This run uses the IHP SG13G2 PDK with a modified .lib file. The gates' delay, capacitance and power values were changed, so the results differ from those of the original IHP SG13G2. The other PDK files (.lef, .gds, wire RC) are unchanged.

==> src/rtl/alarm_seq_if.sv <==
// Signal bundle between the time-keeping side and the alarm sequencer.
// Signal semantics: there is no valid/ready handshake on this bundle.
// sec_tick, btn_snooze and btn_stop are single-cycle pulses sampled on
// posedge clk. alarm_mode, in_time and arm are levels sampled every clk.
// All outputs are registered levels that change only on posedge clk or
// on an asynchronous reset.
interface alarm_seq_if;
    logic        sec_tick;
    logic [1:0]  alarm_mode;
    logic [15:0] in_time;
    logic        arm;
    logic        btn_snooze;
    logic        btn_stop;
    logic        buzzer;
    logic        ringing;
    logic        snoozing;
    logic [1:0]  snooze_cnt;
    // Observation points for the sequencer state and its time registers
    logic [1:0]  state_dbg;
    logic [15:0] target_dbg;
    logic [15:0] time_alarm_dbg;

    // master: the clock/time-keeping side that feeds the sequencer
    modport master (
        output sec_tick, alarm_mode, in_time, arm, btn_snooze, btn_stop,
        input  buzzer, ringing, snoozing, snooze_cnt,
        input  state_dbg, target_dbg, time_alarm_dbg
    );

    // slave: the alarm sequencer itself
    modport slave (
        input  sec_tick, alarm_mode, in_time, arm, btn_snooze, btn_stop,
        output buzzer, ringing, snoozing, snooze_cnt,
        output state_dbg, target_dbg, time_alarm_dbg
    );
endinterface

==> src/rtl/alarm_seq.sv <==
// Alarm sequencer: latches the alarm time in alarm-set mode, rings with a
// 1 s on / 1 s off beep when the current time enters the target minute,
// supports a bounded number of BCD-timed snoozes, and auto-stops after
// RING_SECS seconds of ringing.
module alarm_seq #(
    parameter int SNOOZE_MIN = 5,
    parameter int RING_SECS  = 60,
    parameter int MAX_SNOOZE = 3
) (
    input logic        clk,
    input logic        rst,
    alarm_seq_if.slave alm
);

    typedef enum logic [1:0] {
        IDLE   = 2'd0,
        RING   = 2'd1,
        SNOOZE = 2'd2
    } state_t;

    localparam logic [1:0] MODE_SET  = 2'b11;
    localparam logic [7:0] RING_LIM  = 8'(RING_SECS);
    localparam logic [1:0] SNOOZE_LIM = 2'(MAX_SNOOZE);
    localparam logic [7:0] SNOOZE_ADD = 8'(SNOOZE_MIN);

    state_t      state, state_nxt;
    logic [15:0] time_alarm, time_alarm_nxt;
    logic [15:0] target, target_nxt;
    logic [15:0] prev_time;
    logic [7:0]  sec_cnt, sec_cnt_nxt, sec_inc;
    logic [1:0]  snooze_cnt, snooze_cnt_nxt;
    logic        buzzer, buzzer_nxt;
    logic        ringing, snoozing;
    logic        force_idle;
    logic        match;
    logic [15:0] snooze_time;

    // BCD hh:mm plus SNOOZE_MIN, minutes wrap into the hour, hour 24 wraps to 00
    function automatic logic [15:0] bcd_add_min(input logic [15:0] t);
        logic [7:0] mins;
        logic [7:0] hrs;
        mins = 8'(t[7:4]) * 8'd10 + 8'(t[3:0]) + SNOOZE_ADD;
        hrs  = 8'(t[15:12]) * 8'd10 + 8'(t[11:8]);
        if (mins >= 8'd60) begin
            mins = mins - 8'd60;
            hrs  = hrs + 8'd1;
        end
        if (hrs >= 8'd24) begin
            hrs = hrs - 8'd24;
        end
        return {4'(hrs / 8'd10), 4'(hrs % 8'd10), 4'(mins / 8'd10), 4'(mins % 8'd10)};
    endfunction

    assign force_idle  = (alm.alarm_mode == MODE_SET) || !alm.arm;
    // One match per minute entry: the time must just have changed into target
    assign match       = (alm.in_time == target) && (prev_time != target);
    assign snooze_time = bcd_add_min(alm.in_time);
    assign sec_inc     = sec_cnt + 8'd1;

    // Next-state, counters, beep phase and target selection
    always_comb begin
        state_nxt      = state;
        sec_cnt_nxt    = sec_cnt;
        snooze_cnt_nxt = snooze_cnt;
        buzzer_nxt     = 1'b0;
        target_nxt     = target;
        time_alarm_nxt = (alm.alarm_mode == MODE_SET) ? alm.in_time : time_alarm;

        if (force_idle) begin
            state_nxt      = IDLE;
            snooze_cnt_nxt = 2'd0;
        end else begin
            case (state)
                IDLE: begin
                    if (match) begin
                        state_nxt   = RING;
                        sec_cnt_nxt = 8'd0;
                        buzzer_nxt  = 1'b1;
                    end
                end
                RING: begin
                    if (alm.btn_stop) begin
                        state_nxt      = IDLE;
                        snooze_cnt_nxt = 2'd0;
                    end else if (alm.btn_snooze && (snooze_cnt < SNOOZE_LIM)) begin
                        state_nxt      = SNOOZE;
                        snooze_cnt_nxt = snooze_cnt + 2'd1;
                        target_nxt     = snooze_time;
                    end else if (alm.sec_tick) begin
                        sec_cnt_nxt = sec_inc;
                        if (sec_inc == RING_LIM) begin
                            state_nxt      = IDLE;
                            snooze_cnt_nxt = 2'd0;
                        end else begin
                            buzzer_nxt = ~buzzer;
                        end
                    end else begin
                        buzzer_nxt = buzzer;
                    end
                end
                SNOOZE: begin
                    if (alm.btn_stop) begin
                        state_nxt      = IDLE;
                        snooze_cnt_nxt = 2'd0;
                    end else if (match) begin
                        state_nxt   = RING;
                        sec_cnt_nxt = 8'd0;
                        buzzer_nxt  = 1'b1;
                    end
                end
                default: begin
                    state_nxt      = IDLE;
                    snooze_cnt_nxt = 2'd0;
                end
            endcase
        end

        // While idle the target always tracks the stored alarm time
        if (state_nxt == IDLE) begin
            target_nxt = time_alarm_nxt;
        end
    end

    // State, time registers and registered outputs
    always_ff @(posedge clk or posedge rst) begin
        if (rst) begin
            state      <= IDLE;
            time_alarm <= 16'h0000;
            target     <= 16'h0000;
            prev_time  <= 16'h0000;
            sec_cnt    <= 8'd0;
            snooze_cnt <= 2'd0;
            buzzer     <= 1'b0;
            ringing    <= 1'b0;
            snoozing   <= 1'b0;
        end else begin
            state      <= state_nxt;
            time_alarm <= time_alarm_nxt;
            target     <= target_nxt;
            prev_time  <= alm.in_time;
            sec_cnt    <= sec_cnt_nxt;
            snooze_cnt <= snooze_cnt_nxt;
            buzzer     <= buzzer_nxt;
            ringing    <= (state_nxt == RING);
            snoozing   <= (state_nxt == SNOOZE);
        end
    end

    assign alm.buzzer         = buzzer;
    assign alm.ringing        = ringing;
    assign alm.snoozing       = snoozing;
    assign alm.snooze_cnt     = snooze_cnt;
    assign alm.state_dbg      = state;
    assign alm.target_dbg     = target;
    assign alm.time_alarm_dbg = time_alarm;

endmodule

==> src/flat_wrapper.sv <==
// flat-port wrapper written by rule: the top's interface ports become plain ports
module alarm_seq_flat 
#(
    parameter int SNOOZE_MIN = 5,
    parameter int RING_SECS  = 60,
    parameter int MAX_SNOOZE = 3
)
  (clk, rst, alm_sec_tick, alm_alarm_mode, alm_in_time, alm_arm, alm_btn_snooze, alm_btn_stop, alm_buzzer, alm_ringing, alm_snoozing, alm_snooze_cnt, alm_state_dbg, alm_target_dbg, alm_time_alarm_dbg);
  alarm_seq_if alm_i ();
  input logic clk;
  input logic rst;
  input wire logic [$bits(alm_i.sec_tick)-1:0] alm_sec_tick;
  input wire logic [$bits(alm_i.alarm_mode)-1:0] alm_alarm_mode;
  input wire logic [$bits(alm_i.in_time)-1:0] alm_in_time;
  input wire logic [$bits(alm_i.arm)-1:0] alm_arm;
  input wire logic [$bits(alm_i.btn_snooze)-1:0] alm_btn_snooze;
  input wire logic [$bits(alm_i.btn_stop)-1:0] alm_btn_stop;
  output wire logic [$bits(alm_i.buzzer)-1:0] alm_buzzer;
  output wire logic [$bits(alm_i.ringing)-1:0] alm_ringing;
  output wire logic [$bits(alm_i.snoozing)-1:0] alm_snoozing;
  output wire logic [$bits(alm_i.snooze_cnt)-1:0] alm_snooze_cnt;
  output wire logic [$bits(alm_i.state_dbg)-1:0] alm_state_dbg;
  output wire logic [$bits(alm_i.target_dbg)-1:0] alm_target_dbg;
  output wire logic [$bits(alm_i.time_alarm_dbg)-1:0] alm_time_alarm_dbg;
  assign alm_i.sec_tick = alm_sec_tick;
  assign alm_i.alarm_mode = alm_alarm_mode;
  assign alm_i.in_time = alm_in_time;
  assign alm_i.arm = alm_arm;
  assign alm_i.btn_snooze = alm_btn_snooze;
  assign alm_i.btn_stop = alm_btn_stop;
  assign alm_buzzer = alm_i.buzzer;
  assign alm_ringing = alm_i.ringing;
  assign alm_snoozing = alm_i.snoozing;
  assign alm_snooze_cnt = alm_i.snooze_cnt;
  assign alm_state_dbg = alm_i.state_dbg;
  assign alm_target_dbg = alm_i.target_dbg;
  assign alm_time_alarm_dbg = alm_i.time_alarm_dbg;
  alarm_seq #(.SNOOZE_MIN(SNOOZE_MIN), .RING_SECS(RING_SECS), .MAX_SNOOZE(MAX_SNOOZE)) u_core (.clk(clk), .rst(rst), .alm(alm_i));
endmodule
==> config.mk <==
export PLATFORM = ihp-sg13g2
export DESIGN_NAME = alarm_seq_flat
export DESIGN_NICKNAME = d
export VERILOG_FILES = /design/src/rtl/alarm_seq_if.sv /design/src/rtl/alarm_seq.sv /design/src/flat_wrapper.sv
export SDC_FILE = /design/constraint.sdc
export NUM_CORES = 1
export LEC_CHECK = 0
export ABC_AREA = 1
export BUFFER_PORTS_ARGS = -buffer_cell sg13g2_buf_2
export CAP_MARGIN = 10
export CORE_ASPECT_RATIO = 1.4
export CORE_MARGIN = 35
export CORE_UTILIZATION = 63
export CTS_CLUSTER_DIAMETER = 150
export DETAILED_ROUTE_END_ITERATION = 16
export HOLD_SLACK_MARGIN = 0.08
export LIB_FILES = /design/modified/sg13g2_stdcell_typ_1p20V_25C.lib
export PLACE_DENSITY = 0.89
export SLEW_MARGIN = 20
export SYNTH_ARGS = -nofsm -noshare
export SYNTH_HDL_FRONTEND = slang
export SYNTH_SLANG_ARGS = --single-unit
==> constraint.sdc <==
create_clock -name clk -period 9.55 [get_ports clk]
set_input_delay 0.4775 -clock clk [delete_from_list [all_inputs] [get_ports clk]]
set_output_delay 0.4775 -clock clk [all_outputs]
set_load 0.01 [all_outputs]
==> ihp-sg13g2_excerpts/config.mk <==
# From ihp-sg13g2/config.mk (excerpt)
# A value set with ?= is a default, which the design's own settings replace.
export DONT_USE_CELLS += \
sg13g2_lgcp_1 \
sg13g2_sighold \
sg13g2_slgcp_1 \
sg13g2_dfrbp_2
export IO_PLACER_V ?= Metal2
export IO_PLACER_H ?= Metal3
export MIN_ROUTING_LAYER    ?= Metal2
export MAX_ROUTING_LAYER    ?= Metal5
==> ihp-sg13g2_excerpts/tech.lef <==
# From ihp-sg13g2/lef/sg13g2_tech.lef (excerpt)
LAYER Metal1
  TYPE ROUTING ;
  DIRECTION HORIZONTAL ;
  PITCH 0.42 ;
  WIDTH 0.16 ;
END Metal1
LAYER Metal2
  TYPE ROUTING ;
  DIRECTION VERTICAL ;
  PITCH 0.48 ;
  WIDTH 0.20 ;
END Metal2
LAYER Metal3
  TYPE ROUTING ;
  DIRECTION HORIZONTAL ;
  PITCH 0.42 ;
  WIDTH 0.20 ;
END Metal3
LAYER Metal4
  TYPE ROUTING ;
  DIRECTION VERTICAL ;
  PITCH 0.48 ;
  WIDTH 0.20 ;
END Metal4
LAYER Metal5
  TYPE ROUTING ;
  DIRECTION HORIZONTAL ;
  PITCH 0.42 ;
  WIDTH 0.20 ;
END Metal5
# From ihp-sg13g2/lef/sg13g2_stdcell.lef (excerpt)
SITE CoreSite
  CLASS CORE ;
  SIZE 0.48 BY 3.78 ;
END CoreSite
==> ihp-sg13g2_excerpts/setRC.tcl <==
# From ihp-sg13g2/setRC.tcl (excerpt)
# Resistance in kohm and capacitance in pF, per um of wire. Final timing uses extracted values instead.
set_layer_rc -layer Metal2 -resistance 2.53519E-03 -capacitance 1.69121E-04
set_layer_rc -layer Metal3 -resistance 1.54329E-03 -capacitance 1.82832E-04
set_layer_rc -layer Metal4 -resistance 6.31424E-04 -capacitance 1.66454E-04
set_layer_rc -layer Metal5 -resistance 6.84051E-04 -capacitance 8.57431E-05
set_wire_rc -signal -resistance 2.07259E-03 -capacitance 1.73072E-04
set_wire_rc -clock -resistance 2.48603E-03 -capacitance 1.44812E-04
==> ihp-sg13g2_excerpts/modified/cells.lib <==
/* modified .lib (not the original values) */
/* An excerpt, not the whole library; the values are the modified ones that the flow read. It holds,
   for a selection of cell families, the type with the most total area after synthesis of run 1.
   Some cells of the worst setup path after layout of run 1 are included. Delay tables are given for
   some arcs of that path, cut to the rows and columns near its slews and loads. Further tables are
   examples, with their first few index points only. Other cells, attributes and tables are omitted.
   */
/* /design/modified/sg13g2_stdcell_typ_1p20V_25C.lib (modified) */
library (sg13g2_stdcell_typ_1p20V_25C) {
  delay_model : table_lookup;
  capacitive_load_unit (1,pf);
  leakage_power_unit : "1pW";
  time_unit : "1ns";
  voltage_unit : "1V";
  nom_voltage : 1.2;
  power_lut_template (POWER_7x7ds1) {
    variable_1 : input_transition_time;
    variable_2 : total_output_net_capacitance;
  }
  lu_table_template (TIMING_DELAY_7x7ds1) {
    variable_1 : input_net_transition;
    variable_2 : total_output_net_capacitance;
  }
  power_lut_template (passive_POWER_7x1ds1) {
    variable_1 : input_transition_time;
  }
  cell (sg13g2_a21oi_1) {
    area : 9.072;
    cell_leakage_power : 91.5816;
    pin (Y) {
      direction : "output";
      function : "!((A1*A2)+B1)";
      timing () {
        related_pin : "A1";
        timing_sense : negative_unate;
        timing_type : combinational;
        cell_fall (TIMING_DELAY_7x7ds1) {
          index_1 ("0.0966, 0.174, 0.3294");
          index_2 ("0.001, 0.0234");
          values ( \
            "0.0700053, 0.179813", \
            "0.0886036, 0.217501", \
            "0.114368, 0.277187" \
          );
        }
      }
      internal_power () {
        related_pin : "B1";
        rise_power (POWER_7x7ds1) {
          index_1 ("0.0186, 0.0966, 0.174");
          index_2 ("0.001, 0.0234, 0.039");
          values ( \
            "0.00414499, 0.004972, 0.00489571", \
            "0.00403512, 0.00451202, 0.00460079", \
            "0.00431975, 0.00437053, 0.00448051" \
          );
        }
      }
    }
    pin (A1) {
      direction : "input";
      capacitance : 0.00226044;
      rise_capacitance : 0.00223944;
      fall_capacitance : 0.00228144;
    }
    pin (A2) {
      direction : "input";
      capacitance : 0.00228712;
      rise_capacitance : 0.00232187;
      fall_capacitance : 0.00225237;
    }
    pin (B1) {
      direction : "input";
      capacitance : 0.00215872;
      rise_capacitance : 0.0022116;
      fall_capacitance : 0.00210584;
    }
  }
  cell (sg13g2_and2_1) {
    area : 9.072;
    cell_leakage_power : 57.7962;
    pin (X) {
      direction : "output";
      function : "(A*B)";
    }
    pin (A) {
      direction : "input";
      capacitance : 0.00190692;
      rise_capacitance : 0.00190828;
      fall_capacitance : 0.00190556;
    }
    pin (B) {
      direction : "input";
      capacitance : 0.00190209;
      rise_capacitance : 0.00194212;
      fall_capacitance : 0.00186206;
    }
  }
  cell (sg13g2_and2_2) {
    area : 10.8864;
    pin (X) {
      direction : "output";
      function : "(A*B)";
      timing () {
        related_pin : "A";
        timing_sense : positive_unate;
        timing_type : combinational;
        cell_fall (TIMING_DELAY_7x7ds1) {
          index_1 ("0.174, 0.3294");
          index_2 ("0.001, 0.0468");
          values ( \
            "0.132707, 0.199209", \
            "0.170429, 0.241613" \
          );
        }
      }
    }
    pin (A) {
      direction : "input";
      capacitance : 0.00190398;
      rise_capacitance : 0.00190698;
      fall_capacitance : 0.00190097;
    }
    pin (B) {
      direction : "input";
      capacitance : 0.00191492;
      rise_capacitance : 0.00195856;
      fall_capacitance : 0.00187127;
    }
  }
  cell (sg13g2_buf_2) {
    area : 9.072;
    pin (X) {
      direction : "output";
      function : "A";
      timing () {
        related_pin : "A";
        timing_sense : positive_unate;
        timing_type : combinational;
        cell_rise (TIMING_DELAY_7x7ds1) {
          index_1 ("0.0186, 0.0966");
          index_2 ("0.001, 0.0468");
          values ( \
            "0.081299, 0.182993", \
            "0.135587, 0.238848" \
          );
        }
      }
    }
    pin (A) {
      direction : "input";
      capacitance : 0.00206922;
      rise_capacitance : 0.00210377;
      fall_capacitance : 0.00203466;
    }
  }
  cell (sg13g2_buf_8) {
    area : 23.5872;
    cell_leakage_power : 374.053;
    pin (X) {
      direction : "output";
      function : "A";
    }
    pin (A) {
      direction : "input";
      capacitance : 0.00676697;
      rise_capacitance : 0.00687999;
      fall_capacitance : 0.00665395;
    }
  }
  cell (sg13g2_dfrbpq_1) {
    area : 48.9888;
    cell_leakage_power : 245.048;
    pin (Q) {
      direction : "output";
      function : "IQ";
      timing () {
        related_pin : "CLK";
        timing_sense : non_unate;
        timing_type : rising_edge;
        cell_rise (TIMING_DELAY_7x7ds1) {
          index_1 ("0.0186, 0.0966");
          index_2 ("0.001, 0.0234");
          values ( \
            "0.193827, 0.274729", \
            "0.240415, 0.32203" \
          );
        }
      }
    }
    pin (CLK) {
      direction : "input";
      capacitance : 0.00224344;
      rise_capacitance : 0.00240517;
      fall_capacitance : 0.00205475;
      internal_power () {
        rise_power (passive_POWER_7x1ds1) {
          index_1 ("0.0186, 0.0966, 0.174");
          values ( \
            "0.0132562, 0.0127926, 0.0128243" \
          );
        }
      }
    }
    pin (D) {
      direction : "input";
      capacitance : 0.00114989;
      rise_capacitance : 0.00114172;
      fall_capacitance : 0.00115807;
    }
    pin (RESET_B) {
      direction : "input";
      capacitance : 0.00412019;
      rise_capacitance : 0.00412824;
      fall_capacitance : 0.00411349;
    }
    ff (IQ,IQN) {
      clear : "RESET_B'";
      clocked_on : "CLK";
      next_state : "D";
    }
  }
  cell (sg13g2_inv_1) {
    area : 5.4432;
    cell_leakage_power : 37.8019;
    pin (Y) {
      direction : "output";
      function : "!(A)";
    }
    pin (A) {
      direction : "input";
      capacitance : 0.00197854;
      rise_capacitance : 0.00201425;
      fall_capacitance : 0.00194284;
    }
  }
  cell (sg13g2_inv_2) {
    area : 7.2576;
    pin (Y) {
      direction : "output";
      function : "!(A)";
      timing () {
        related_pin : "A";
        timing_sense : negative_unate;
        timing_type : combinational;
        cell_fall (TIMING_DELAY_7x7ds1) {
          index_1 ("0.0186, 0.0966, 0.174, 0.3294");
          index_2 ("0.001, 0.0468, 0.078");
          values ( \
            "0.0288957, 0.119684, 0.177281", \
            "0.0571442, 0.195806, 0.258917", \
            "0.0717469, 0.252487, 0.326672", \
            "0.0900678, 0.337133, 0.432552" \
          );
        }
      }
    }
    pin (A) {
      direction : "input";
      capacitance : 0.00391567;
      rise_capacitance : 0.00398572;
      fall_capacitance : 0.00384561;
    }
  }
  cell (sg13g2_mux2_1) {
    area : 18.144;
    cell_leakage_power : 118.243;
    pin (X) {
      direction : "output";
      function : "(!S*A0)+(S*A1)";
      timing () {
        related_pin : "A0";
        timing_sense : positive_unate;
        timing_type : combinational;
        cell_rise (TIMING_DELAY_7x7ds1) {
          index_1 ("0.0186, 0.0966");
          index_2 ("0.001, 0.0234, 0.039");
          values ( \
            "0.0917597, 0.173782, 0.225339", \
            "0.133007, 0.215416, 0.267085" \
          );
        }
      }
    }
    pin (A0) {
      direction : "input";
      capacitance : 0.00244688;
      rise_capacitance : 0.00248425;
      fall_capacitance : 0.00240951;
    }
    pin (A1) {
      direction : "input";
      capacitance : 0.00253846;
      rise_capacitance : 0.00257567;
      fall_capacitance : 0.00250124;
    }
    pin (S) {
      direction : "input";
      capacitance : 0.00444427;
      rise_capacitance : 0.004485;
      fall_capacitance : 0.00440355;
    }
  }
  cell (sg13g2_nand2_1) {
    area : 7.2576;
    cell_leakage_power : 42.2477;
    pin (Y) {
      direction : "output";
      function : "!(A*B)";
    }
    pin (A) {
      direction : "input";
      capacitance : 0.00245304;
      rise_capacitance : 0.00248849;
      fall_capacitance : 0.00241759;
    }
    pin (B) {
      direction : "input";
      capacitance : 0.0025314;
      rise_capacitance : 0.00263163;
      fall_capacitance : 0.00243117;
    }
  }
  cell (sg13g2_nand2_2) {
    area : 10.8864;
    pin (Y) {
      direction : "output";
      function : "!(A*B)";
      timing () {
        related_pin : "B";
        timing_sense : negative_unate;
        timing_type : combinational;
        cell_rise (TIMING_DELAY_7x7ds1) {
          index_1 ("0.0186, 0.0966");
          index_2 ("0.001, 0.0468, 0.078");
          values ( \
            "0.03495, 0.128261, 0.189973", \
            "0.0692572, 0.189576, 0.253172" \
          );
        }
      }
    }
    pin (A) {
      direction : "input";
      capacitance : 0.00475288;
      rise_capacitance : 0.00483159;
      fall_capacitance : 0.00467418;
    }
    pin (B) {
      direction : "input";
      capacitance : 0.00485616;
      rise_capacitance : 0.00505946;
      fall_capacitance : 0.00465286;
    }
  }
  cell (sg13g2_nor2_1) {
    area : 7.2576;
    cell_leakage_power : 58.0465;
    pin (Y) {
      direction : "output";
      function : "!(A+B)";
      timing () {
        related_pin : "B";
        timing_sense : negative_unate;
        timing_type : combinational;
        cell_rise (TIMING_DELAY_7x7ds1) {
          index_1 ("0.0186, 0.0966");
          index_2 ("0.001, 0.0234");
          values ( \
            "0.0567099, 0.268614", \
            "0.0933093, 0.325101" \
          );
        }
      }
    }
    pin (A) {
      direction : "input";
      capacitance : 0.00270621;
      rise_capacitance : 0.00268084;
      fall_capacitance : 0.00273157;
    }
    pin (B) {
      direction : "input";
      capacitance : 0.00259796;
      rise_capacitance : 0.00266357;
      fall_capacitance : 0.00253235;
    }
  }
  cell (sg13g2_o21ai_1) {
    area : 9.072;
    cell_leakage_power : 94.98;
    pin (Y) {
      direction : "output";
      function : "!((A1+A2)*B1)";
      timing () {
        related_pin : "A2";
        timing_sense : negative_unate;
        timing_type : combinational;
        cell_rise (TIMING_DELAY_7x7ds1) {
          index_1 ("0.0186, 0.0966, 0.174");
          index_2 ("0.001, 0.0234");
          values ( \
            "0.0918196, 0.339691", \
            "0.137999, 0.395627", \
            "0.170411, 0.450268" \
          );
        }
      }
    }
    pin (A1) {
      direction : "input";
      capacitance : 0.00246123;
      rise_capacitance : 0.00252885;
      fall_capacitance : 0.00239361;
    }
    pin (A2) {
      direction : "input";
      capacitance : 0.00243864;
      rise_capacitance : 0.0025751;
      fall_capacitance : 0.00230217;
    }
    pin (B1) {
      direction : "input";
      capacitance : 0.00234303;
      rise_capacitance : 0.00240872;
      fall_capacitance : 0.00227734;
    }
  }
  cell (sg13g2_or2_1) {
    area : 9.072;
    cell_leakage_power : 94.2139;
    pin (X) {
      direction : "output";
      function : "(A+B)";
      timing () {
        related_pin : "A";
        timing_sense : positive_unate;
        timing_type : combinational;
        cell_rise (TIMING_DELAY_7x7ds1) {
          index_1 ("0.0186, 0.0966, 0.174");
          index_2 ("0.001, 0.0234, 0.039");
          values ( \
            "0.076095, 0.16516, 0.223795", \
            "0.126266, 0.216038, 0.274744", \
            "0.158621, 0.249566, 0.308217" \
          );
        }
      }
    }
    pin (A) {
      direction : "input";
      capacitance : 0.00207375;
      rise_capacitance : 0.00206581;
      fall_capacitance : 0.00208168;
    }
    pin (B) {
      direction : "input";
      capacitance : 0.00192958;
      rise_capacitance : 0.00197313;
      fall_capacitance : 0.00188603;
    }
  }
  cell (sg13g2_xnor2_1) {
    area : 14.5152;
    cell_leakage_power : 165.552;
    pin (Y) {
      direction : "output";
      function : "!(A^B)";
      internal_power () {
        related_pin : "B";
        rise_power (POWER_7x7ds1) {
          index_1 ("0.0186, 0.0966, 0.174");
          index_2 ("0.001, 0.0234, 0.039");
          values ( \
            "0.0132047, 0.0131499, 0.0128503", \
            "0.012645, 0.0129067, 0.0128431", \
            "0.0126543, 0.0129298, 0.0128386" \
          );
        }
      }
    }
    pin (A) {
      direction : "input";
      capacitance : 0.00483474;
      rise_capacitance : 0.00486328;
      fall_capacitance : 0.0048062;
    }
    pin (B) {
      direction : "input";
      capacitance : 0.00437595;
      rise_capacitance : 0.00439426;
      fall_capacitance : 0.00435763;
    }
  }
  cell (sg13g2_xor2_1) {
    area : 14.5152;
    pin (X) {
      direction : "output";
      function : "(A^B)";
      timing () {
        related_pin : "B";
        timing_sense : non_unate;
        timing_type : combinational;
        cell_rise (TIMING_DELAY_7x7ds1) {
          index_1 ("0.0186, 0.0966");
          index_2 ("0.001, 0.0234, 0.039");
          values ( \
            "0.0780955, 0.283831, 0.423612", \
            "0.118898, 0.333712, 0.474184" \
          );
        }
      }
    }
    pin (A) {
      direction : "input";
      capacitance : 0.00494093;
      rise_capacitance : 0.00499974;
      fall_capacitance : 0.00488212;
    }
    pin (B) {
      direction : "input";
      capacitance : 0.00441662;
      rise_capacitance : 0.00448642;
      fall_capacitance : 0.00434683;
    }
  }
}
(results with the modified .lib)
### The excerpt's cells in the synthesized netlist of run 1

Cells by type:

| cell | count | total area (um2) |
|---|---|---|
| dfrbpq_1 | 61 | 2,988.3 |
| a21oi_1 | 66 | 598.8 |
| xnor2_1 | 37 | 537.1 |
| nor2_1 | 58 | 420.9 |
| inv_1 | 73 | 397.4 |
| nand2_1 | 46 | 333.8 |
| and2_1 | 23 | 208.7 |
| xor2_1 | 11 | 159.7 |
| o21ai_1 | 15 | 136.1 |
| nand2_2 | 9 | 98.0 |
| buf_8 | 4 | 94.3 |
| inv_2 | 13 | 94.3 |
| buf_2 | 3 | 27.2 |
| mux2_1 | 1 | 18.1 |
| or2_1 | 2 | 18.1 |
| and2_2 | 1 | 10.9 |
| other types (19) | 122 | 1,398.4 |
| total | 545 | 7,540.1 |

### Slew, load and delay along the final worst setup path of run 1

Extracted parasitics: loads include the wires, and delays are computed at the effective capacitance, not at the whole load.

| launch | value |
|---|---|
| kind | input -> register |
| arrival at the input port | 0.4775 ns |

Arcs:

| cell | pins | edges | wire delay to the input (ns) | slew at the input (ns) | fanout | load (pF) | cell delay (ns) | output arrival (ns) |
|---|---|---|---|---|---|---|---|---|
| buf_2 | A->X | rise->rise | 0.0001 | 0.0001 | 6 | 0.0466 | 0.1684 | 0.6460 |
| inv_8 | A->Y | rise->fall | 0.0011 | 0.1476 | 5 | 0.0243 | 0.0820 | 0.7291 |
| nand2_2 | B->Y | fall->rise | 0.0002 | 0.0575 | 1 | 0.0038 | 0.0586 | 0.7879 |
| nand3_1 | A->Y | rise->fall | 0.0000 | 0.0407 | 4 | 0.0188 | 0.2298 | 1.0178 |
| and2_2 | A->X | fall->fall | 0.0002 | 0.2487 | 2 | 0.0106 | 0.1653 | 1.1833 |
| xor2_1 | B->X | fall->rise | 0.0001 | 0.0391 | 2 | 0.0090 | 0.1629 | 1.3463 |
| nand2_1 | A->Y | rise->fall | 0.0001 | 0.1902 | 2 | 0.0092 | 0.1687 | 1.5151 |
| a21oi_2 | A2->Y | fall->rise | 0.0002 | 0.1280 | 2 | 0.0078 | 0.1085 | 1.6237 |
| nand3_1 | C->Y | rise->fall | 0.0001 | 0.0673 | 4 | 0.0149 | 0.2259 | 1.8497 |
| a21oi_2 | A1->Y | fall->rise | 0.0000 | 0.2075 | 3 | 0.0160 | 0.1402 | 1.9900 |
| nand4_1 | A->Y | rise->fall | 0.0002 | 0.1006 | 3 | 0.0134 | 0.2668 | 2.2570 |
| a21oi_2 | B1->Y | fall->rise | 0.0002 | 0.2691 | 3 | 0.0120 | 0.1418 | 2.3989 |
| [11 not listed] | - | - | - | - | - | - | - | - |
| a21oi_2 | A1->Y | fall->rise | 0.0001 | 0.0470 | 2 | 0.0100 | 0.0805 | 3.5926 |
| inv_2 | A->Y | rise->fall | 0.0001 | 0.0736 | 1 | 0.0068 | 0.0645 | 3.6572 |
| a21oi_2 | A1->Y | fall->rise | 0.0001 | 0.0423 | 3 | 0.0157 | 0.0965 | 3.7537 |
| inv_2 | A->Y | rise->fall | 0.0001 | 0.0968 | 1 | 0.0055 | 0.0708 | 3.8246 |
| a21oi_2 | A1->Y | fall->rise | 0.0000 | 0.0461 | 2 | 0.0086 | 0.0757 | 3.9004 |
| inv_2 | A->Y | rise->fall | 0.0001 | 0.0830 | 1 | 0.0052 | 0.0641 | 3.9646 |
| a21oi_2 | A1->Y | fall->rise | 0.0000 | 0.0415 | 1 | 0.0084 | 0.0736 | 4.0382 |
| inv_4 | A->Y | rise->fall | 0.0001 | 0.0644 | 3 | 0.0114 | 0.0562 | 4.0946 |
| nor2_1 | B->Y | fall->rise | 0.0000 | 0.0368 | 2 | 0.0060 | 0.1134 | 4.2080 |
| a21oi_1 | A1->Y | rise->fall | 0.0000 | 0.1196 | 1 | 0.0026 | 0.0837 | 4.2917 |
| and2_1 | B->X | fall->fall | 0.0000 | 0.0607 | 1 | 0.0030 | 0.0851 | 4.3768 |
| o21ai_1 | A2->Y | fall->rise | 0.0000 | 0.0216 | 1 | 0.0043 | 0.1302 | 4.5071 |

| end of the path | value |
|---|---|
| data arrival time | 4.5071 ns |
| required time | 9.8214 ns |
| setup slack | 5.3143 ns |

(results with the modified .lib)
==> results of run 1 <==
## synthesized netlist by cell type (all sizes together) (8+ instances only)
| cell type | n |
|---|---|
| inv | 91 |
| a21oi | 82 |
| nor2 | 62 |
| dfrbpq | 61 |
| nand2 | 55 |
| xnor2 | 37 |
| and2 | 24 |
| buf | 24 |
| o21ai | 15 |
| a22oi | 14 |
| xor2 | 11 |
| nand3 | 10 |
| nand4 | 10 |
| nand2b | 9 |
| nor2b | 9 |
| nor3 | 8 |
## power groups by stage
stage | clock (mW) | sequential [mW] | combinational [mW]
finish | 0.260 | 0.443 | 0.234
global route | 0.274 | 0.444 | 0.256
CTS | 0.262 | 0.443 | 0.233
detailed placement | 0 | 0.448 | 0.232
global placement | 0 | 0.447 | 0.223
floorplan | 0 | 0.450 | 0.182
## cell type report
| class | instances | area [µm²] |
|---|---|---|
| clock buffers | 20 | 419 |
| fillers | 523 | 3160 |
| inverters | 91 | 553 |
| multi-input cells | 369 | 3680 |
| flip-flops and latches | 61 | 2990 |
| repair buffers | 81 | 700 |
## logic make-up (layout without fill, tap and decap cells)
logic type                after synthesis  count (layout)  synth area share
DFF                                    61              61             0.396
muxes                                   1               1           0.00241
xor gates and xnor gates               48              48            0.0924
AOI/OAI and AO/OA                     125             125             0.174
buffers and inverters                 115             192             0.116
and+or+nand+nor                       195             195             0.219
## through the flow
| step | cells | hold slack, ns | setup slack, ns |
|---|---|---|---|
| 3_3_place_gp | 602 | 0.317 | 5.20 |
| 2_1_floorplan | 545 | 0.305 | 5.55 |
| 6_report | 622 | 0.174 | 5.31 |
| 4_1_cts | 622 | 0.156 | 5.35 |
| 3_5_place_dp | 602 | 0.348 | 4.89 |
| 5_1_grt | 622 | 0.134 | 4.91 |
## worst paths after layout
kind / cells after the start / start / to / slack [ns]
worst min register to register: 2 / u_core.sec_cnt[6] / u_core.sec_cnt[6] / 0.36
worst max-delay path: 35 / alm_in_time[4] / u_core.alm.target_dbg[9] / 5.31
min in group asynchronous: 2 / rst / u_core.alm.target_dbg[14] / 0.60
worst min-delay path: 1 / alm_in_time[1] / u_core.prev_time[1] / 0.17
worst max register to register: 20 / u_core.sec_cnt[0] / u_core.alm.target_dbg[10] / 5.86
max in group asynchronous: 5 / rst / u_core.alm.target_dbg[3] / 7.87
## per-layer routing
metal | global-route usage | part of all wire
Metal5 | 0 | 0.00074
Metal4 | 0.00413 | 0.063
Metal3 | 0.0963 | 0.41
Metal2 | 0.180 | 0.53
## state kept, by name, summed over array words and instances (netlist names)
signal / count
u_core.alm.state_dbg: 1
u_core.alm.target_dbg: 16
u_core.prev_time: 16
u_core.alm.buzzer: 1
u_core.alm.time_alarm_dbg: 16
u_core.alm.snooze_cnt: 2
u_core.sec_cnt: 8
u_core.alm.snoozing: 1
==> implementation parameters, run 1 <==
Parameter                              Value

Timing
  Highest achievable clock rate ... 0.236 GHz
  Number of setup violations in the final report ... 0
  Number of failing hold endpoints at the final stage ... 0
  Clock Skews ... 0.00466 ns
  Setup repair after global routing missed its margin ... false
  Worst Tran Pin Value ... 0.503 ns
  Post-layout minimum cycle time ... 4.24 ns
  Total count of max-transition violations in the final report ... 0
  Ratio of final minimum period to clock period ... 0.444
  Rel. slew slack ... 0.799
  Pins over their fanout limit ... 1
  Setup TNS ... 0 ns

Power
  Sequential share of power ... 0.473
  Combinational cell fraction of total power ... 0.249
  Clock power frac ... 0.278
  Net switching fraction of the power ... 0.195
  Internal power ... 755 µW
  Total power consumption of the routed design ... 937 µW
  Switching power of the nets ... 182 µW
  Static leakage power ... 178 nW
  Power density over cell area ... 112 mW/mm²
  Highest ir drop seen on vdd ... 2420 µV

Yosys
  Post-synthesis sequential element count ... 61
  Synthesized instance count ... 545
  Average instance area after synthesis ... 13.8 µm²
  Area fraction of the dominant cell type after synthesis ... 0.396
  Portion of the post-synthesis area used by sequential elements ... 0.396
  Syn. warnings ... 1
  Net Count, Synth ... 569
  Most area-consuming cells after synthesis ... sg13g2_dfrbpq_1 40%, sg13g2_a21oi_1 7.9%, sg13g2_xnor2_1 7.1%
  Netlist Area Pre-Place ... 0.00754 mm²
  Top flip-flop cell by instance count after synthesis ... sg13g2_dfrbpq_1
  Count of cell types in the netlist ... 35
  Library cell occupying the most area in the post-synthesis netlist ... sg13g2_dfrbpq_1

Worst setup path
  Data arrival time at the worst-slack endpoint ... 4.51 ns
  CP required ... 9.82 ns
  Cell class contributing the biggest share of worst-path delay ... simple AND/OR/NAND/NOR gates
  Crit path buf inv count ... 10
  Crit start category ... input pin
  Critical setup path kind ... in2reg
  Worst-path maximum fanout ... 6
  Endpoint type of the worst setup path ... flip-flop
  Biggest cell delay along the critical path ... 0.27 ns
  Highest-delay cell along the critical path ... sg13g2_nand4_1
  Cell repeated most along the worst path ... sg13g2_a21oi_2

CTS
  Clock network latency to the later pin of the worst-skew pair ... 0.45 ns
  Buffer type at the clock tree root ... sg13g2_buf_4
  Number of hold buffers added after cts ... 0
  H-tree depth ... 4
  Clock tree from TritonCTS ... built
  Clock Path Buffers ... 2
  CTS Sinks ... 61
  Buffer count from post-CTS setup fixing ... 0
  Clock buffers created by TritonCTS ... 17
  Number of gates given a new drive strength after cts ... 0
  Clock input transition at the sequential cells of the worst setup and hold paths ... 0.05 ns

Floorplan
  Height of the die ... 199 µm
  Width of the chip ... 162 µm
  Well-tap cell count ... 0
  Floorplan core area ... 0.0115 mm²
  I/O pin total ... 63
  Number of rows created at floorplan ... 33
  Die ar. ... 0.0324 mm²
  Initial core utilization ... 0.656

Cells and area
  Leading cell type in the layout, fill and taps excluded ... sg13g2_inv_1
  Diodes inserted ... 0
  Highest-count cells in the layout ignoring fill and taps ... 73 x sg13g2_inv_1, 66 x sg13g2_a21oi_1, 65 x sg13g2_buf_2
  Fraction of final layout cells sized beyond drive strength 1 ... 0.214
  Final Core Density ... 0.726
  Number of nets in the finished design ... 645
  Area of all placed cells without fillers ... 0.00834 mm²
  Syn-to-layout area delta ... 10.6%

Drt
  Count of routing violations after the opening detailed-route iteration ... 261
  DRC ... 0
  Vias per cell ... 6.34
  Metal4 layer wire length in the routed design ... 1.02 mm
  Metal3 routed WL ... 6.55 mm
  Overall via count from detail_route ... 3942
  Number of optimization iterations in the first detailed-route pass ... 4
  Detailed-routing wirelength on Metal2 ... 8.58 mm
  Detailed-route wire length ... 16.2 mm
  Post-route antenna net violation count ... 0
  Routed wire per std cell ... 26.0 µm

Placed design
  Weighted congestion at the end of routability-driven global placement ... 0.526
  Post-DP HPWL ... 13.0 mm
  PortBufs ... 62
  Area after detailed placement ... 0.00792 mm²

Global route
  Global-route wire length before repair ... 25.0 mm
  Vias in the first global route ... 3728
  Maximum number of pins on one net before global-route repair ... 17
  Antenna violations before repair ... 0
  Total routing usage reported by global routing ... 0.0678
  Sum of overflow across all layers after global routing ... 0

Hold path
  Path type of the worst min-delay path ... in2reg

Outcome
  Result of the run ... finished, violations left
  Failing checks ... fanout limit

Job
  Max Cap Violations ... 0
(Power assumes the default switching activity.)
==> inputs of run 2 (changes only) <==
--- a/config.mk
+++ b/config.mk
@@ -10,12 +10,12 @@
 export CAP_MARGIN = 10
 export CORE_ASPECT_RATIO = 1.4
 export CORE_MARGIN = 35
-export CORE_UTILIZATION = 63
+export CORE_UTILIZATION = 59
 export CTS_CLUSTER_DIAMETER = 150
 export DETAILED_ROUTE_END_ITERATION = 16
 export HOLD_SLACK_MARGIN = 0.08
 export LIB_FILES = /design/modified/sg13g2_stdcell_typ_1p20V_25C.lib
-export PLACE_DENSITY = 0.89
+export PLACE_DENSITY = 0.84
 export SLEW_MARGIN = 20
 export SYNTH_ARGS = -nofsm -noshare
 export SYNTH_HDL_FRONTEND = slang
==> constraint.sdc (replaced) <==
create_clock -name clk -period 4.4 [get_ports clk]
set_input_delay 0.22 -clock clk [delete_from_list [all_inputs] [get_ports clk]]
set_output_delay 0.22 -clock clk [all_outputs]
set_load 0.01 [all_outputs]
(results with the modified .lib)
==> implementation parameters, run 2 (same netlist as run 1, synthesis figures left out) <==
Parameter                              Value

Outcome
  Result of the run ... finished, violations left
  Failing checks ... fanout limit

Floorplan
  Die ar. ... 0.0337 mm² (+4.1%)
  Initial core utilization ... 0.617 (-0.0386)
  I/O pin total ... 63 (unchanged)
  Width of the chip ... 166 µm (+1.9%)
  Height of the die ... 204 µm (+2.2%)
  Number of rows created at floorplan ... 34 (+3.0%)
  Well-tap cell count ... 0 (unchanged)
  Floorplan core area ... 0.0122 mm² (+6.3%)

Worst setup path
  Crit path buf inv count ... 11 (+1)
  Highest-delay cell along the critical path ... sg13g2_dlygate4sd3_1
  Cell repeated most along the worst path ... sg13g2_a21oi_2
  Critical setup path kind ... in2reg
  Cell class contributing the biggest share of worst-path delay ... simple AND/OR/NAND/NOR gates
  Worst-path maximum fanout ... 7 (+1)
  CP required ... 4.67 ns (-5.15 ns)
  Endpoint type of the worst setup path ... flip-flop
  Data arrival time at the worst-slack endpoint ... 4.46 ns (-0.05 ns)
  Crit start category ... input pin
  Biggest cell delay along the critical path ... 0.53 ns (+0.26 ns)

Timing
  Rel. slew slack ... 0.823 (+0.0238)
  Total count of max-transition violations in the final report ... 0 (unchanged)
  Pins over their fanout limit ... 1 (unchanged)
  Highest achievable clock rate ... 0.239 GHz
  Post-layout minimum cycle time ... 4.19 ns
  Hold_ws ... 0.0995 ns (-0.0745 ns)
  Setup TNS ... 0 ns (unchanged)
  Number of failing hold endpoints at the final stage ... 0 (unchanged)
  Worst Slack Setup Final ... 0.210 ns (-5.10 ns)
  Worst Tran Pin Value ... 0.443 ns (-0.0598 ns)
  Clock Skews ... 0.00525 ns (+0.000592 ns)
  Ratio of final minimum period to clock period ... 0.952
  Number of setup violations in the final report ... 0 (unchanged)

CTS
  Clock tree from TritonCTS ... built
  H-tree depth ... 4 (unchanged)
  Buffer type at the clock tree root ... sg13g2_buf_4
  Clock Path Buffers ... 2 (unchanged)
  Clock network latency to the later pin of the worst-skew pair ... 0.46 ns (about the same)
  Clock input transition at the sequential cells of the worst setup and hold paths ... 0.05 ns (about the same)
  Clock buffers created by TritonCTS ... 17 (unchanged)
  CTS Sinks ... 61 (unchanged)

Power
  Switching power of the nets ... 430 µW (+140%)
  Power density over cell area ... 237 mW/mm² (+110%)
  Internal power ... 1.70 mW (+120%)
  Net switching fraction of the power ... 0.202 (+0.00792)
  Clock power frac ... 0.266 (-0.012)
  Highest ir drop seen on vdd ... 2910 µV (+20%)
  Static leakage power ... 187 nW (+4.8%)
  Sequential share of power ... 0.452 (-0.021)
  Combinational cell fraction of total power ... 0.282 (+0.033)

Drt
  DRC ... 0 (unchanged)
  Routed wire per std cell ... 25.7 µm (-1.2%)
  Overall via count from detail_route ... 4107 (+4.2%)
  Number of optimization iterations in the first detailed-route pass ... 4 (unchanged)
  Count of routing violations after the opening detailed-route iteration ... 292 (+12%)
  Vias per cell ... 6.20 (-2.1%)
  Detailed-route wire length ... 17.0 mm (+5.2%)
  Post-route antenna net violation count ... 0 (unchanged)

Cells and area
  Diodes inserted ... 0 (unchanged)
  Leading cell type in the layout, fill and taps excluded ... sg13g2_inv_1
  Sequential standard cell area ... 0.00299 mm² (unchanged)
  Area occupied by multi-input gates ... 0.00380 mm² (+3.2%)
  Syn-to-layout area delta ... 19.1%
  Final Core Density ... 0.735 (+0.00991)
  Area of all placed cells without fillers ... 0.00898 mm² (+7.7%)
  Fraction of final layout cells sized beyond drive strength 1 ... 0.257 (+0.0430)
  Highest-count cells in the layout ignoring fill and taps ... 63 x sg13g2_inv_1, 61 x sg13g2_dfrbpq_1, 59 x sg13g2_a21oi_1, 59 x sg13g2_buf_2, 52 x sg13g2_nor2_1
  Number of nets in the finished design ... 685 (+6.2%)
  Fill count ... 553 (+5.7%)

Hold path
  Path type of the worst min-delay path ... in2reg

Global route
  Vias in the first global route ... 3785 (+1.5%)
  Metal3 demand-to-capacity share in global routing ... 0.0923 (-0.00401)
  Sum of overflow across all layers after global routing ... 0 (unchanged)
  Total routing usage reported by global routing ... 0.0652 (-0.00254)
  Antenna violations before repair ... 0 (unchanged)
  Maximum number of pins on one net before global-route repair ... 17 (unchanged)
  GRT Metal4 Usage ... 0.00130 (-0.00282)
  Global-route wire length before repair ... 24.9 mm (-0.35%)
  Layer with the highest usage ... Metal2
  Global-route Metal2 utilization ... 0.175 (-0.00526)

Placed design
  PortBufs ... 62 (unchanged)
  Setup Slack @ Placement ... 0.0360 ns (-4.85 ns)
  Area after detailed placement ... 0.00795 mm² (+0.37%)
  Post-DP HPWL ... 13.1 mm (+0.54%)
  Weighted congestion at the end of routability-driven global placement ... 0.518 (-1.5%)

Job
  Max Cap Violations ... 0 (unchanged)
## run 2: final timing paths
check / start / cells after the start / slack [ns] / to
setup / recovery: alm_in_time[13] / 35 / 0.21 / u_core.alm.target_dbg[9]
max in group asynchronous: rst / 6 / 2.84 / u_core.sec_cnt[4]
hold reg to reg: u_core.sec_cnt[1] / 1 / 0.34 / u_core.sec_cnt[1]
min in group asynchronous: rst / 2 / 0.31 / u_core.alm.time_alarm_dbg[3]
hold / removal: alm_sec_tick / 3 / 0.1 / u_core.alm.state_dbg[0]
setup reg to reg: u_core.sec_cnt[0] / 18 / 0.98 / u_core.alm.target_dbg[9]
## run 2: worst min-delay path: stages
cell and delay (ns):
sg13g2_buf_2 0.09, sg13g2_a21o_1 0.12, sg13g2_a21oi_1 0.08
## run 2: per-stage QoR
| step | cells | power [mW] |
|---|---|---|
| floorplan | 545 | 1.37 |
| global placement | 606 | 1.46 |
| detailed placement | 606 | 1.48 |
| CTS | 642 | 2.05 |
| global route | 662 | 2.20 |
| finish | 662 | 2.13 |
## run 2: timing repair
action,in CTS,in global routing
setup endpoints to repair,0,8
hold buffers,16,0
gates resized for setup,0,55
hold endpoints to repair,17,0
setup buffers,0,23
## run 2: area by class of cell
cell class                      count  area share
Sequential cell                    61       0.333
Clock buffer                       20      0.0467
Multi-Input combinational cell    369       0.423
Inverter                           91      0.0648
Timing Repair Buffer              121       0.133
## run 2: power by group through the flow
stage / logic [mW] / clock network (mW) / registers (mW)
after floorplan: 0.395 / 0 / 0.976
after global placement: 0.485 / 0 / 0.971
after detailed placement: 0.509 / 0 / 0.972
after CTS: 0.523 / 0.569 / 0.961
after global routing: 0.648 / 0.589 / 0.965
final: 0.599 / 0.566 / 0.961
## run 2: routing by layer
layer   share of wire  wire length, µm
Metal2           0.56             9440
Metal3           0.38             6460
Metal4          0.065             1100
Metal5              0                0
